### config.mk
export PLATFORM = asap7
export DESIGN_NAME = alu_multiword_seq
export DESIGN_NICKNAME = d
export VERILOG_FILES = /design/src/rtl/alu_multiword_seq.sv
export SDC_FILE = /design/constraint.sdc
export NUM_CORES = 1
export LEC_CHECK = 0
export BUFFER_PORTS_ARGS = -buffer_cell BUFx2_ASAP7_75t_R
export CAP_MARGIN = 15
export CORE_MARGIN = 0.5
export CORE_UTILIZATION = 35
export CORNER = BC
export DETAILED_ROUTE_END_ITERATION = 8
export PLACE_DENSITY = 0.61
export SLEW_MARGIN = 10
export SYNTH_ARGS = -nofsm -noshare
export SYNTH_HDL_FRONTEND = slang
export SYNTH_SLANG_ARGS = --single-unit
### constraint.sdc
# times in ps, capacitances in fF
create_clock -name clk -period 230 [get_ports clk]
set_input_delay 23 -clock clk [delete_from_list [all_inputs] [get_ports clk]]
set_output_delay 23 -clock clk [all_outputs]
set_load 1 [all_outputs]
### src/rtl/alu_multiword_seq.sv
// Multi-word add/subtract sequencer: feeds an external BUS-bit ALU one word per clock
// and chains the carry through a register. Saturation is enabled by ALU_MULTIWORD_SEQ_SAT_EN.
module alu_multiword_seq #(
   parameter int unsigned BUS   = 8,
   parameter int unsigned WORDS = 4
) (
   input  logic                 clk,
   input  logic                 rst,
   input  logic                 start,
   input  logic                 op,
   input  logic [BUS*WORDS-1:0] opa,
   input  logic [BUS*WORDS-1:0] opb,
   output logic [BUS-1:0]       alu_a,
   output logic [BUS-1:0]       alu_b,
   output logic                 alu_cin,
   output logic                 alu_c2,
   input  logic [BUS-1:0]       alu_sout,
   input  logic                 alu_cout,
   output logic                 busy,
   output logic                 done,
   output logic [BUS*WORDS-1:0] result,
   output logic                 carry,
   output logic                 zero,
   output logic                 overflow,
   output logic                 negative
);

   localparam int unsigned W     = BUS * WORDS;
   localparam int unsigned IDX_W = (WORDS > 1) ? $clog2(WORDS) : 1;

   localparam logic [1:0] S_IDLE = 2'd0;
   localparam logic [1:0] S_RUN  = 2'd1;
   localparam logic [1:0] S_DONE = 2'd2;

   logic [1:0]       state_q, state_d;
   logic [IDX_W-1:0] idx_q, idx_d;
   logic             cr_q, cr_d;
   logic             op_q, op_d;
   logic [W-1:0]     a_q, a_d;
   logic [W-1:0]     b_q, b_d;
   logic [W-1:0]     result_q, result_d;
   logic             carry_q, carry_d;
   logic             overflow_q, overflow_d;
   logic             busy_q, busy_d;
   logic             done_q, done_d;
   logic             valid_q, valid_d;
   logic             ovf_w;

   // Next-state, ALU drive and result collection
   always_comb begin
      state_d    = state_q;
      idx_d      = idx_q;
      cr_d       = cr_q;
      op_d       = op_q;
      a_d        = a_q;
      b_d        = b_q;
      result_d   = result_q;
      carry_d    = carry_q;
      overflow_d = overflow_q;
      busy_d     = busy_q;
      done_d     = 1'b0;
      valid_d    = valid_q;
      alu_a      = '0;
      alu_b      = '0;
      alu_cin    = 1'b0;
      ovf_w      = 1'b0;

      case (state_q)
         S_IDLE: begin
            if (start) begin
               a_d     = opa;
               b_d     = opb;
               op_d    = op;
               cr_d    = op;
               idx_d   = '0;
               busy_d  = 1'b1;
               valid_d = 1'b0;
               state_d = S_RUN;
            end
         end
         S_RUN: begin
            alu_a   = a_q[idx_q*BUS +: BUS];
            alu_b   = b_q[idx_q*BUS +: BUS] ^ {BUS{op_q}};
            alu_cin = cr_q;
            ovf_w   = (alu_a[BUS-1] == alu_b[BUS-1]) && (alu_sout[BUS-1] != alu_a[BUS-1]);
            result_d[idx_q*BUS +: BUS] = alu_sout;
            cr_d    = alu_cout;
            idx_d   = idx_q + IDX_W'(1);
            if (idx_q == IDX_W'(WORDS - 1)) begin
               carry_d    = alu_cout;
               overflow_d = ovf_w;
               idx_d      = '0;
               busy_d     = 1'b0;
               done_d     = 1'b1;
               valid_d    = 1'b1;
               state_d    = S_DONE;
`ifdef ALU_MULTIWORD_SEQ_SAT_EN
               // Clamp to the signed limit on the side of operand A's sign
               if (ovf_w) begin
                  result_d = a_q[W-1] ? {1'b1, {(W-1){1'b0}}} : {1'b0, {(W-1){1'b1}}};
               end
`endif
            end
         end
         S_DONE: begin
            state_d = S_IDLE;
         end
         default: begin
            state_d = S_IDLE;
         end
      endcase
   end

   // State and datapath registers
   always_ff @(posedge clk) begin
      if (rst) begin
         state_q    <= S_IDLE;
         idx_q      <= '0;
         cr_q       <= 1'b0;
         op_q       <= 1'b0;
         a_q        <= '0;
         b_q        <= '0;
         result_q   <= '0;
         carry_q    <= 1'b0;
         overflow_q <= 1'b0;
         busy_q     <= 1'b0;
         done_q     <= 1'b0;
         valid_q    <= 1'b0;
      end else begin
         state_q    <= state_d;
         idx_q      <= idx_d;
         cr_q       <= cr_d;
         op_q       <= op_d;
         a_q        <= a_d;
         b_q        <= b_d;
         result_q   <= result_d;
         carry_q    <= carry_d;
         overflow_q <= overflow_d;
         busy_q     <= busy_d;
         done_q     <= done_d;
         valid_q    <= valid_d;
      end
   end

   assign alu_c2   = 1'b0;
   assign busy     = busy_q;
   assign done     = done_q;
   assign result   = result_q;
   assign carry    = carry_q;
   assign overflow = overflow_q;
   // Flags only reflect a completed operation
   assign zero     = valid_q & (result_q == '0);
   assign negative = valid_q & result_q[W-1];

endmodule

==> results of run 1 <==
==> area by class of cell <==
cell class              count  area share, %
clock buffers              15           2.18
clock inverters             1          0.110
inverters                  68           3.33
multi-input cells         339           37.8
flip-flops and latches    107           33.8
well taps                 106           3.34
tie cells                   1         0.0473
repair buffers            232           19.4
==> routing by layer <==
metal | up-vias | track usage [%] | routed length, microns
M3 | 297 | 16.5 | 810
M1 | 2319 | - | -
M5 | 0 | 2.76 | 56
M7 | - | 0 | 0
M6 | 0 | 0 | 0
M4 | 71 | 2.27 | 121
M2 | 3143 | 19.7 | 707
==> cell families after synthesis <==
family                    after synthesis
AOI/OAI and AO/OA                     165
xor gates and xnor gates                7
buffers and inverters                 119
DFF                                   107
other                                   1
and+or+nand+nor                       167
==> cells in the final DEF (no fill, tap or decap), types with 2 or more instances in the layout <==
master,synthesis,final
OAI21x1_ASAP7_75t_R,9,9
AND4x1_ASAP7_75t_R,8,8
AND5x1_ASAP7_75t_R,4,4
OR2x2_ASAP7_75t_R,8,8
BUFx3_ASAP7_75t_R,10,23
INVx1_ASAP7_75t_R,66,63
AND2x2_ASAP7_75t_R,12,11
INVx3_ASAP7_75t_R,0,2
DFFHQNx2_ASAP7_75t_R,0,2
DFFHQNx1_ASAP7_75t_R,107,105
BUFx6f_ASAP7_75t_R,1,4
OA21x2_ASAP7_75t_R,13,13
OA211x2_ASAP7_75t_R,124,124
NAND2x2_ASAP7_75t_R,1,2
BUFx12f_ASAP7_75t_R,0,2
AND3x1_ASAP7_75t_R,3,3
XNOR2x2_ASAP7_75t_R,7,7
NAND2x1_ASAP7_75t_R,93,92
AO21x1_ASAP7_75t_R,16,16
BUFx2_ASAP7_75t_R,36,204
NOR2x1_ASAP7_75t_R,8,7
OR3x1_ASAP7_75t_R,29,29
INVx2_ASAP7_75t_R,2,3
BUFx4_ASAP7_75t_R,0,9
BUFx4f_ASAP7_75t_R,4,3
==> state kept, by name (all words and copies together), names as in the netlist <==
name and flops:
a_q 32, b_q 32, busy 1, carry 1
cr_q 1, done 1, idx_q 2, op_q 1
overflow 1, result 32, state_q 2, valid_q 1
==> power groups by stage <==
stage / registers, mW / logic [mW] / clock network [mW]
global placement: 0.823 / 0.321 / 0
floorplan: 0.815 / 0.261 / 0
CTS: 0.797 / 0.353 / 0.464
detailed placement: 0.823 / 0.323 / 0
global route: 0.800 / 0.383 / 0.481
finish: 0.797 / 0.366 / 0.458
==> worst paths after layout <==
path / from / endpoint / slack, ps / cells after the start
min reg2reg: a_q[11] / a_q[11] / 52 / 2
min: opb[20] / b_q[20] / 2 / 3
max: idx_q[0] / alu_b[6] / -23 / 7
max reg2reg: state_q[1] / a_q[1] / 32 / 5
==> critical path, stage by stage (launching register included) <==
cell	delay [ps]
DFFHQNx2_ASAP7_75t_R	55
BUFx12f_ASAP7_75t_R	20
NAND2x1_ASAP7_75t_R	8
OA211x2_ASAP7_75t_R	26
AO21x1_ASAP7_75t_R	17
XNOR2x2_ASAP7_75t_R	21
AND2x2_ASAP7_75t_R	15
BUFx2_ASAP7_75t_R	13
==> repair_timing <==
action / 4_1_cts / 5_1_grt
hold buffers: 51 / 30
endpoints found under the setup margin: 17 / 17
pin swaps: 5 / 0
gates cloned: 2 / 0
resized for setup: 19 / 7
setup buffers: 4 / 1
hold endpoints to repair: 77 / 30
==> metrics.txt, run 1 <==
# TYPE chip_impl_metric gauge
chip_impl_info{name="run_status",value="complete, but fails checks"} 1
chip_impl_info{name="violations",value="negative setup slack"} 1
chip_impl_metric{name="fp.coreArea",unit="sq um"} 206
chip_impl_metric{name="worst_pin_slew",unit="ps"} 113
chip_impl_metric{name="htreeDepth",unit=""} 3
chip_impl_metric{name="drcViolationCount",unit=""} 0
chip_impl_metric{name="report.final.hold_viol_count",unit=""} 0
chip_impl_metric{name="reg_area",unit="sq um"} 31.2
chip_impl_info{name="clk_root_buffer_cell",value="BUFx4_ASAP7_75t_R"} 1
chip_impl_metric{name="placed_cells",unit=""} 766
chip_impl_metric{name="post-layout-total-power",unit="mW"} 1.62
chip_impl_info{name="top_cells_by_instance_count_after_synthesis",value="OA211x2_ASAP7_75t_R, DFFHQNx1_ASAP7_75t_R, NAND2x1_ASAP7_75t_R"} 1
chip_impl_metric{name="drv.max_cap_violation_count",unit=""} 0
chip_impl_info{name="top_post_synthesis_cells_by_area",value="DFFHQNx1_ASAP7_75t_R, OA211x2_ASAP7_75t_R, NAND2x1_ASAP7_75t_R"} 1
chip_impl_metric{name="postSynth.asyncResetShare",unit="%"} 0
chip_impl_metric{name="initial_core_util",unit="%"} 35.5
chip_impl_info{name="synth.most_common_cell",value="OA211x2_ASAP7_75t_R"} 1
chip_impl_metric{name="placed_cell_area",unit="sq um"} 83.1
chip_impl_metric{name="clock_latency",unit="ps"} 50
chip_impl_metric{name="gp_congestion",unit=""} 0.552
chip_impl_metric{name="detail_route.wirelength",unit="microns"} 1700
chip_impl_metric{name="min_period",unit="ps"} 253
chip_impl_metric{name="global_route.overflow_total",unit=""} 0
chip_impl_info{name="timing.setup.critical_path_class",value="flop to output port"} 1
chip_impl_metric{name="power.share.sequential",unit="%"} 49.1
chip_impl_metric{name="tritoncts_num_sinks",unit=""} 107
chip_impl_metric{name="layout.nets",unit=""} 835
chip_impl_metric{name="vdd_ir_drop_max",unit="uV"} 4640
chip_impl_metric{name="count_of_vias_placed_by_the_detailed_router",unit=""} 5830
chip_impl_metric{name="per_cell_via_count_in_the_routed_design",unit=""} 6.71
chip_impl_metric{name="post_route_cells_drive_above_1_share",unit="%"} 55.6
chip_impl_metric{name="clk_path_buf_depth",unit=""} 2
chip_impl_metric{name="grt_pass1_vias",unit=""} 5474
chip_impl_metric{name="syn_area",unit="sq um"} 73.2
chip_impl_metric{name="netlist_instances",unit=""} 566
chip_impl_info{name="rsz_0062_raised_after_global_routing",value="true"} 1
chip_impl_metric{name="place_hpwl",unit="microns"} 1130
chip_impl_metric{name="io-pin-count",unit=""} 133
chip_impl_metric{name="fp.dieArea",unit="sq um"} 239
chip_impl_info{name="critical_path_startpoint_category",value="flop"} 1
chip_impl_metric{name="area.growth.synth_to_final",unit="%"} 26.4
chip_impl_metric{name="share_of_yosys_cell_area_claimed_by_the_top_area_cell_type",unit="%"} 42.6
chip_impl_metric{name="clockPowerShare",unit="%"} 28.3
chip_impl_metric{name="post_drt_wl_per_cell",unit="microns"} 1.95
chip_impl_metric{name="synth_seq_cells",unit=""} 107
chip_impl_metric{name="grt_start_max_net_pins",unit=""} 60
chip_impl_info{name="min-delay-path-class",value="primary input to flop"} 1
chip_impl_metric{name="synthXorXnorAreaFrac",unit="%"} 1.53
chip_impl_metric{name="dp_worst_setup_slack",unit="ps"} 25.6
chip_impl_metric{name="report.final.setup_viol",unit=""} 9
chip_impl_metric{name="postLayoutCellArea",unit="sq um"} 92.5
chip_impl_metric{name="cts-buffers-inserted",unit=""} 9
chip_impl_info{name="timing.critical_path.to_type",value="output port"} 1
chip_impl_metric{name="drt_pass1_iterations",unit=""} 4
chip_impl_metric{name="path_max_fanout",unit=""} 22
chip_impl_metric{name="final_cell_count_no_fill",unit=""} 869
chip_impl_metric{name="combPwrFrac",unit="%"} 22.6
chip_impl_metric{name="critPathRequiredTime",unit="ps"} 207
chip_impl_metric{name="layout_worst_path_cycle_share",unit="%"} 110
chip_impl_info{name="area_leader_netlist",value="DFFHQNx1_ASAP7_75t_R"} 1
chip_impl_metric{name="die_h",unit="microns"} 15.5
chip_impl_metric{name="final.setup.worst_slack",unit="ps"} -23.5
chip_impl_metric{name="post_route_utilization",unit="%"} 44.8
chip_impl_metric{name="hold_ws",unit="ps"} 2.45
chip_impl_metric{name="port_buffers",unit=""} 131
chip_impl_metric{name="synth-warning-count",unit=""} 1
chip_impl_metric{name="n_fill_cell",unit=""} 1034
chip_impl_metric{name="synth_seq_area_share",unit="%"} 42.6
chip_impl_metric{name="wire_length_of_the_first_global_routing_pass",unit="microns"} 2630
chip_impl_metric{name="synth_fp_nets",unit=""} 643
chip_impl_metric{name="clock.fmax",unit="MHz"} 3950
chip_impl_info{name="synth_comb_area_leader",value="compound AO/OA/AOI/OAI gates"} 1
chip_impl_metric{name="globalRouteTotalUtil",unit="%"} 8.45
chip_impl_metric{name="final.setup.tns",unit="ps"} -168
chip_impl_metric{name="report.final.slew_viol_count",unit=""} 0
chip_impl_info{name="tritoncts",value="built"} 1
chip_impl_metric{name="clock-skew-final",unit="ps"} 3.08
chip_impl_metric{name="first_iter_violations",unit=""} 164
chip_impl_metric{name="post_synth_fa_ha_maj_area_fraction",unit="%"} 0
chip_impl_metric{name="num_rows",unit=""} 53
chip_impl_metric{name="synth-compound-area-share",unit="%"} 25.6
chip_impl_metric{name="ys_types",unit=""} 26
chip_impl_info{name="synth_top_flop_cell",value="DFFHQNx1_ASAP7_75t_R"} 1
chip_impl_metric{name="static-leakage-power",unit="nW"} 60.6
chip_impl_metric{name="die-width",unit="microns"} 15.5
chip_impl_metric{name="relSlewSlack",unit="%"} 64.7
chip_impl_metric{name="power.internal",unit="mW"} 1.19
chip_impl_metric{name="ant_nets",unit=""} 0
chip_impl_metric{name="switching_portion_of_total_power",unit="%"} 26.7
chip_impl_metric{name="p_switching",unit="mW"} 0.432
chip_impl_metric{name="power-per-cell-area",unit="mW/mm^2"} 17500
chip_impl_metric{name="synth.avg_cell_area",unit="sq um"} 0.129
chip_impl_metric{name="crit_arrival",unit="ps"} 230
chip_impl_metric{name="cts.clk_slew.worst_paths",unit="ps"} 23
chip_impl_metric{name="multiInputGateArea",unit="sq um"} 35.0
chip_impl_metric{name="num_antenna_cells",unit=""} 0
chip_impl_metric{name="synth_simple_gate_area_share",unit="%"} 20.4
(Power assumes the default switching activity.)
==> run 2: changes to the inputs <==
clock period = 290 ps   (was 230 ps; I/O delays follow)
==> run 2 against run 1 <==
The run now ends clean. Via count shrank 2.9%. Die area is the same. Setup slack gained 48 ps. Non-clock buffer count shrank 38. Critical path type unchanged. Largest cell class unchanged. Highest routed layer unchanged.
==> metrics.txt, run 2 (same netlist as run 1, synthesis figures left out) <==
# TYPE chip_impl_metric gauge
chip_impl_metric{name="fp.dieArea",unit="sq um"} 239
chip_impl_metric{name="path_max_fanout",unit=""} 3
chip_impl_metric{name="switching_portion_of_total_power",unit="%"} 27.0
chip_impl_metric{name="grt_start_max_net_pins",unit=""} 71
chip_impl_info{name="min-delay-path-class",value="primary input to flop"} 1
chip_impl_metric{name="die_h",unit="microns"} 15.5
chip_impl_metric{name="initial_core_util",unit="%"} 35.5
chip_impl_info{name="clk_root_buffer_cell",value="BUFx4_ASAP7_75t_R"} 1
chip_impl_metric{name="cts-buffers-inserted",unit=""} 9
chip_impl_metric{name="report.final.slew_viol_count",unit=""} 0
chip_impl_info{name="rsz_0062_raised_after_global_routing",value="false"} 1
chip_impl_info{name="run_status",value="finished, final reports clean"} 1
chip_impl_metric{name="min_period",unit="ps"} 265
chip_impl_metric{name="num_rows",unit=""} 53
chip_impl_metric{name="area.growth.synth_to_final",unit="%"} 22.4
chip_impl_metric{name="post_drt_wl_per_cell",unit="microns"} 1.97
chip_impl_metric{name="globalRouteTotalUtil",unit="%"} 8.29
chip_impl_metric{name="static-leakage-power",unit="nW"} 57.5
chip_impl_info{name="critical_path_startpoint_category",value="flop"} 1
chip_impl_metric{name="critPathRequiredTime",unit="ps"} 261
chip_impl_metric{name="layout_worst_path_cycle_share",unit="%"} 91.5
chip_impl_metric{name="place_hpwl",unit="microns"} 1130
chip_impl_metric{name="crit_arrival",unit="ps"} 236
chip_impl_metric{name="power.share.sequential",unit="%"} 48.3
chip_impl_metric{name="power.internal",unit="mW"} 0.955
chip_impl_info{name="most_common_cell_after_layout_fill_and_taps_aside",value="BUFx2_ASAP7_75t_R"} 1
chip_impl_metric{name="clock_latency",unit="ps"} 50
chip_impl_metric{name="combPwrFrac",unit="%"} 20.9
chip_impl_metric{name="wire_length_of_the_first_global_routing_pass",unit="microns"} 2580
chip_impl_metric{name="global_route.overflow_total",unit=""} 0
chip_impl_metric{name="first_iter_violations",unit=""} 211
chip_impl_metric{name="multiInputGateArea",unit="sq um"} 34.8
chip_impl_metric{name="drt_pass1_iterations",unit=""} 4
chip_impl_metric{name="layout.nets",unit=""} 797
chip_impl_metric{name="clock-skew-final",unit="ps"} 3.14
chip_impl_metric{name="n_fill_cell",unit=""} 1028
chip_impl_metric{name="htreeDepth",unit=""} 3
chip_impl_metric{name="post-layout-total-power",unit="mW"} 1.31
chip_impl_metric{name="post_route_cells_drive_above_1_share",unit="%"} 52.8
chip_impl_metric{name="io-pin-count",unit=""} 133
chip_impl_info{name="cpMaxStageDelayCell",value="DFFHQNx1_ASAP7_75t_R"} 1
chip_impl_metric{name="port_buffers",unit=""} 131
chip_impl_metric{name="fp.coreArea",unit="sq um"} 206
chip_impl_metric{name="worst_pin_slew",unit="ps"} 149
chip_impl_info{name="layout_common_cells",value="BUFx2_ASAP7_75t_R, OA211x2_ASAP7_75t_R, DFFHQNx1_ASAP7_75t_R, NAND2x1_ASAP7_75t_R, INVx1_ASAP7_75t_R"} 1
chip_impl_metric{name="clock.fmax",unit="MHz"} 3770
chip_impl_metric{name="relSlewSlack",unit="%"} 53.3
chip_impl_metric{name="reg_area",unit="sq um"} 31.2
chip_impl_metric{name="report.final.hold_viol_count",unit=""} 0
chip_impl_metric{name="die-width",unit="microns"} 15.5
chip_impl_metric{name="num_antenna_cells",unit=""} 0
chip_impl_metric{name="gp_congestion",unit=""} 0.556
chip_impl_info{name="cp_cell_sequence",value="AND4x1, AND5x1, AND4x1, AND4x1, AND4x2, BUFx2"} 1
chip_impl_metric{name="grt_pass1_vias",unit=""} 5340
chip_impl_info{name="timing.critical_path.to_type",value="output port"} 1
chip_impl_info{name="timing.setup.critical_path_class",value="flop to output port"} 1
chip_impl_metric{name="vdd_ir_drop_max",unit="uV"} 3510
chip_impl_info{name="tritoncts",value="built"} 1
chip_impl_metric{name="clk_path_buf_depth",unit=""} 2
chip_impl_metric{name="cts.clk_slew.worst_paths",unit="ps"} 25
chip_impl_metric{name="count_of_vias_placed_by_the_detailed_router",unit=""} 5662
chip_impl_metric{name="drv.max_cap_violation_count",unit=""} 0
chip_impl_metric{name="tritoncts_num_sinks",unit=""} 107
chip_impl_info{name="critical-path-top-cell-by-count",value="AND4x1_ASAP7_75t_R"} 1
chip_impl_metric{name="final.setup.tns",unit="ps"} 0
chip_impl_metric{name="detail_route.wirelength",unit="microns"} 1640
chip_impl_metric{name="report.final.setup_viol",unit=""} 0
chip_impl_metric{name="power-per-cell-area",unit="mW/mm^2"} 14600
chip_impl_metric{name="ant_nets",unit=""} 0
chip_impl_metric{name="clockPowerShare",unit="%"} 30.9
chip_impl_metric{name="per_cell_via_count_in_the_routed_design",unit=""} 6.81
chip_impl_metric{name="cp_slowest_stage_delay",unit="ps"} 47
chip_impl_metric{name="p_switching",unit="mW"} 0.353
chip_impl_metric{name="drcViolationCount",unit=""} 0
-- run 2: cell count changes in the layout (fill, tap and decap cells not counted), moves of 2 or more --
cell,before,now
BUFx2_ASAP7_75t_R,204,180
BUFx3_ASAP7_75t_R,23,11
BUFx4f_ASAP7_75t_R,3,0
BUFx12f_ASAP7_75t_R,2,0
CKINVDCx5p33_ASAP7_75t_R,0,2
INVx2_ASAP7_75t_R,3,5
-- run 2: worst max-delay path: cells and delay by family (launching register included) --
family | cells | cell delay, ps
DFF | 1 | 47
buffers and inverters | 1 | 14
and+or+nand+nor | 5 | 125
-- run 2: worst paths after layout --
check,startpoint,endpoint,slack (ps),cells past startpoint
max reg2reg,idx_q[0],result[11],62,5
min,alu_sout[7],result[23],4,2
min reg2reg,a_q[13],a_q[13],52,2
max,result[25],zero,25,6
-- run 2: layout make-up --
class	count	area share (%)
tie cells	1	0.0488
flip-flops and latches	107	34.9
clock buffers	12	2.26
multi-input cells	339	38.9
repair buffers	194	16.2
well taps	106	3.45
inverters	68	3.40
clock inverters	4	0.879
-- run 2: routing by layer --
layer | vias up | global-route usage [%] | wire length [microns]
M7 | - | 0 | 0
M5 | 0 | 2.42 | 52
M4 | 75 | 2.30 | 127
M3 | 320 | 15.6 | 759
M2 | 3024 | 20.2 | 701
M1 | 2243 | - | -
M6 | 0 | 0 | 0
-- run 2: repair_timing --
action,4_1_cts,5_1_grt
gates resized for setup,1,1
hold buffers,43,6
endpoints found under the hold margin,48,23
endpoints found under the setup margin,1,8
setup buffers,0,5
-- run 2: stage by stage --
step / setup slack [ps] / area, sq um / hold slack [ps] / util, % / instances
2_1_floorplan: 99.5 / 73.2 / 40.1 / - / 566
3_3_place_gp: 58.9 / 82.6 / 47.9 / 40.1 / 761
3_5_place_dp: 53.1 / 82.6 / 48.5 / 40.1 / 761
4_1_cts: 0.839 / 88.6 / 0.128 / 42.9 / 820
5_1_grt: 15.2 / 89.6 / 1.19 / 43.4 / 831
6_report: 24.6 / 89.6 / 3.86 / 43.4 / 831
-- run 2: power by group through the flow --
stage               clock [mW]  sequential (mW)  combinational (mW)
global placement             0            0.655               0.250
CTS                      0.409            0.633               0.265
global route             0.424            0.634               0.286
detailed placement           0            0.655               0.252
finish                   0.404            0.631               0.273
floorplan                    0            0.647               0.207
==> run 3: changes to the inputs <==
PLACE_DENSITY = default   (was 0.61)
clock period = 255 ps   (was 290 ps; I/O delays follow)
==> run 3 against run 2 <==
The run now ends with negative setup slack unresolved. Flip-flop and latch count stayed put. Wire length is 4.0% higher. Worst hold slack worse by 1.1 ps. Core utilization is 0.28 points higher. Total power is 8.5% higher. Sequential power is 14% higher. Die area stayed put. Critical path depth is 1 higher.
==> metrics.txt, run 3 (same netlist as run 1, synthesis figures left out) <==
# TYPE chip_impl_metric gauge
chip_impl_info{name="run_status",value="complete, but fails checks"} 1
chip_impl_info{name="violations",value="negative setup slack"} 1
chip_impl_metric{name="detailroute.wirelength.m3",unit="microns"} 828
chip_impl_metric{name="path_buf_inv",unit=""} 2
chip_impl_info{name="clk_root_buffer_cell",value="BUFx4_ASAP7_75t_R"} 1
chip_impl_metric{name="path_max_fanout",unit=""} 6
chip_impl_metric{name="vdd_ir_drop_max",unit="uV"} 3550
chip_impl_metric{name="cp_slowest_stage_delay",unit="ps"} 59
chip_impl_metric{name="detail_route.wirelength",unit="microns"} 1710
chip_impl_metric{name="power-per-cell-area",unit="mW/mm^2"} 15700
chip_impl_info{name="rsz_0062_raised_after_global_routing",value="true"} 1
chip_impl_info{name="critical-path-top-cell-by-count",value="BUFx2_ASAP7_75t_R"} 1
chip_impl_info{name="critical_path_startpoint_category",value="flop"} 1
chip_impl_metric{name="relSlewSlack",unit="%"} 67.5
chip_impl_metric{name="clock-skew-final",unit="ps"} 4.36
chip_impl_metric{name="grt_pass1_vias",unit=""} 5449
chip_impl_metric{name="m4RoutedLength",unit="microns"} 139
chip_impl_metric{name="gp_congestion",unit=""} 0.554
chip_impl_metric{name="count_of_vias_placed_by_the_detailed_router",unit=""} 5794
chip_impl_metric{name="post_route_cells_drive_above_1_share",unit="%"} 53.6
chip_impl_metric{name="wire_length_of_the_first_global_routing_pass",unit="microns"} 2630
chip_impl_metric{name="final.setup.worst_slack",unit="ps"} -1.25
chip_impl_metric{name="globalRouteTotalUtil",unit="%"} 8.52
chip_impl_info{name="tritoncts",value="built"} 1
chip_impl_metric{name="per_cell_via_count_in_the_routed_design",unit=""} 6.86
chip_impl_metric{name="dp_worst_setup_slack",unit="ps"} 42.8
chip_impl_info{name="min-delay-path-class",value="primary input to flop"} 1
chip_impl_metric{name="num_antenna_cells",unit=""} 0
chip_impl_info{name="worst_hold_startpoint",value="alu_sout[7]"} 1
chip_impl_metric{name="static-leakage-power",unit="nW"} 58.8
chip_impl_metric{name="crit_arrival",unit="ps"} 231
chip_impl_metric{name="cts-buffers-inserted",unit=""} 9
chip_impl_metric{name="io-pin-count",unit=""} 133
chip_impl_metric{name="clock_latency",unit="ps"} 52
chip_impl_metric{name="place_hpwl",unit="microns"} 1180
chip_impl_metric{name="drt_pass1_iterations",unit=""} 4
chip_impl_metric{name="clk_path_buf_depth",unit=""} 2
chip_impl_metric{name="report.final.setup_viol",unit=""} 5
chip_impl_metric{name="report.final.slew_viol_count",unit=""} 0
chip_impl_info{name="layout_common_cells",value="BUFx2_ASAP7_75t_R, OA211x2_ASAP7_75t_R, DFFHQNx1_ASAP7_75t_R, NAND2x1_ASAP7_75t_R, INVx1_ASAP7_75t_R"} 1
chip_impl_metric{name="ant_nets",unit=""} 0
chip_impl_metric{name="post_drt_wl_per_cell",unit="microns"} 2.02
chip_impl_metric{name="initial_core_util",unit="%"} 35.5
chip_impl_metric{name="first_iter_violations",unit=""} 172
chip_impl_info{name="timing.setup.critical_path_class",value="flop to output port"} 1
chip_impl_metric{name="area.growth.synth_to_final",unit="%"} 23.2
chip_impl_metric{name="fp.coreArea",unit="sq um"} 206
chip_impl_metric{name="layout.nets",unit=""} 811
chip_impl_metric{name="post_route_utilization",unit="%"} 43.7
chip_impl_metric{name="drv.max_cap_violation_count",unit=""} 0
chip_impl_metric{name="clock.fmax",unit="MHz"} 3900
chip_impl_metric{name="num_rows",unit=""} 53
chip_impl_metric{name="report.final.hold_viol_count",unit=""} 0
chip_impl_info{name="timing.critical_path.to_type",value="output port"} 1
chip_impl_info{name="crit_family",value="flip-flops"} 1
chip_impl_metric{name="htreeDepth",unit=""} 3
chip_impl_metric{name="port_buffers",unit=""} 131
chip_impl_info{name="worst_r2r_startpoint",value="idx_q[1]"} 1
chip_impl_metric{name="grt_start_max_net_pins",unit=""} 56
chip_impl_info{name="cpMaxStageDelayCell",value="DFFHQNx2_ASAP7_75t_R"} 1
chip_impl_metric{name="wirelength_m2",unit="microns"} 696
chip_impl_metric{name="die_h",unit="microns"} 15.5
chip_impl_metric{name="global_route.overflow_total",unit=""} 0
chip_impl_info{name="cp-startpoint",value="idx_q[0]"} 1
chip_impl_info{name="most_common_cell_after_layout_fill_and_taps_aside",value="BUFx2_ASAP7_75t_R"} 1
chip_impl_metric{name="whs_path_depth",unit=""} 2
chip_impl_metric{name="fp.dieArea",unit="sq um"} 239
chip_impl_metric{name="critPathRequiredTime",unit="ps"} 230
chip_impl_metric{name="worst_pin_slew",unit="ps"} 104
chip_impl_metric{name="worst_r2r_path_depth",unit=""} 5
chip_impl_metric{name="die-width",unit="microns"} 15.5
chip_impl_info{name="cp_cell_sequence",value="BUFx2, OR2x2, OAI21x1, AO21x1, XNOR2x2, AND2x2, BUFx2"} 1
chip_impl_metric{name="layout_worst_path_cycle_share",unit="%"} 100
chip_impl_metric{name="min_period",unit="ps"} 256
chip_impl_metric{name="tritoncts_num_sinks",unit=""} 107
chip_impl_metric{name="drcViolationCount",unit=""} 0
chip_impl_metric{name="cts.clk_slew.worst_paths",unit="ps"} 23
chip_impl_metric{name="cp_num_cells",unit=""} 7
## run 3: cell count changes in the layout (fill, tap and decap cells not counted), sizes merged
cell	before	now
CKINVDC	2	0
BUF	206	222
## run 3: metal layers
metal  share of wire, %  up-vias  track usage [%]
M3                   49      327             16.9
M2                   41     3125             19.7
M1                    -     2271                -
M5                  2.4        0             2.01
M6                    0        0                0
M4                  8.2       71             2.82
M7                    0        -                0
## run 3: timing repair
item                                   4_1_cts  5_1_grt
resized for setup                            7        7
endpoints found under the hold margin       73        1
pin swaps                                    2        4
hold buffers                                51        1
gates cloned                                 0        3
setup buffers                                5        3
setup endpoints to repair                    9        9
## run 3: path summary, 6_finish.rpt
| check | to | slack (ps) |
|---|---|---|
| setup / recovery | alu_b[4] | -1 |
| hold / removal | result[23] | 3 |
| setup reg to reg | result[13] | 49 |
| hold reg to reg | a_q[9] | 52 |
## run 3: metrics by stage
stage / std cells / TNS (ps) / power (mW) / hold WS, ps / instance area [sq um]
floorplan: 566 / 0 / 0.971 / 36.6 / 73.2
global placement: 766 / 0 / 1.03 / 44.5 / 83.2
detailed placement: 766 / 0 / 1.03 / 45.0 / 83.2
CTS: 838 / -4.35 / 1.42 / 0.902 / 89.4
global route: 845 / -60.8 / 1.46 / 0.279 / 90.1
finish: 845 / -3.17 / 1.42 / 2.72 / 90.1
## run 3: final cells by class
| cell class | count | area [sq um] |
|---|---|---|
| Fill cell | 1038 | 116 |
| Multi-Input combinational cell | 339 | 34.8 |
| Sequential cell | 107 | 31.2 |
| Timing Repair Buffer | 208 | 16.1 |
| Tap cell | 106 | 3.09 |
| Inverter | 68 | 3.05 |
| Clock buffer | 14 | 1.65 |
| Clock inverter | 2 | 0.190 |
| Tie cell | 1 | 0.0437 |
## run 3: report_power, final
part / internal (mW) / switching (mW) / total (mW)
combinational: 0.181 / 0.139 / 0.320
sequential: 0.684 / 0.0348 / 0.719
clock: 0.163 / 0.217 / 0.380
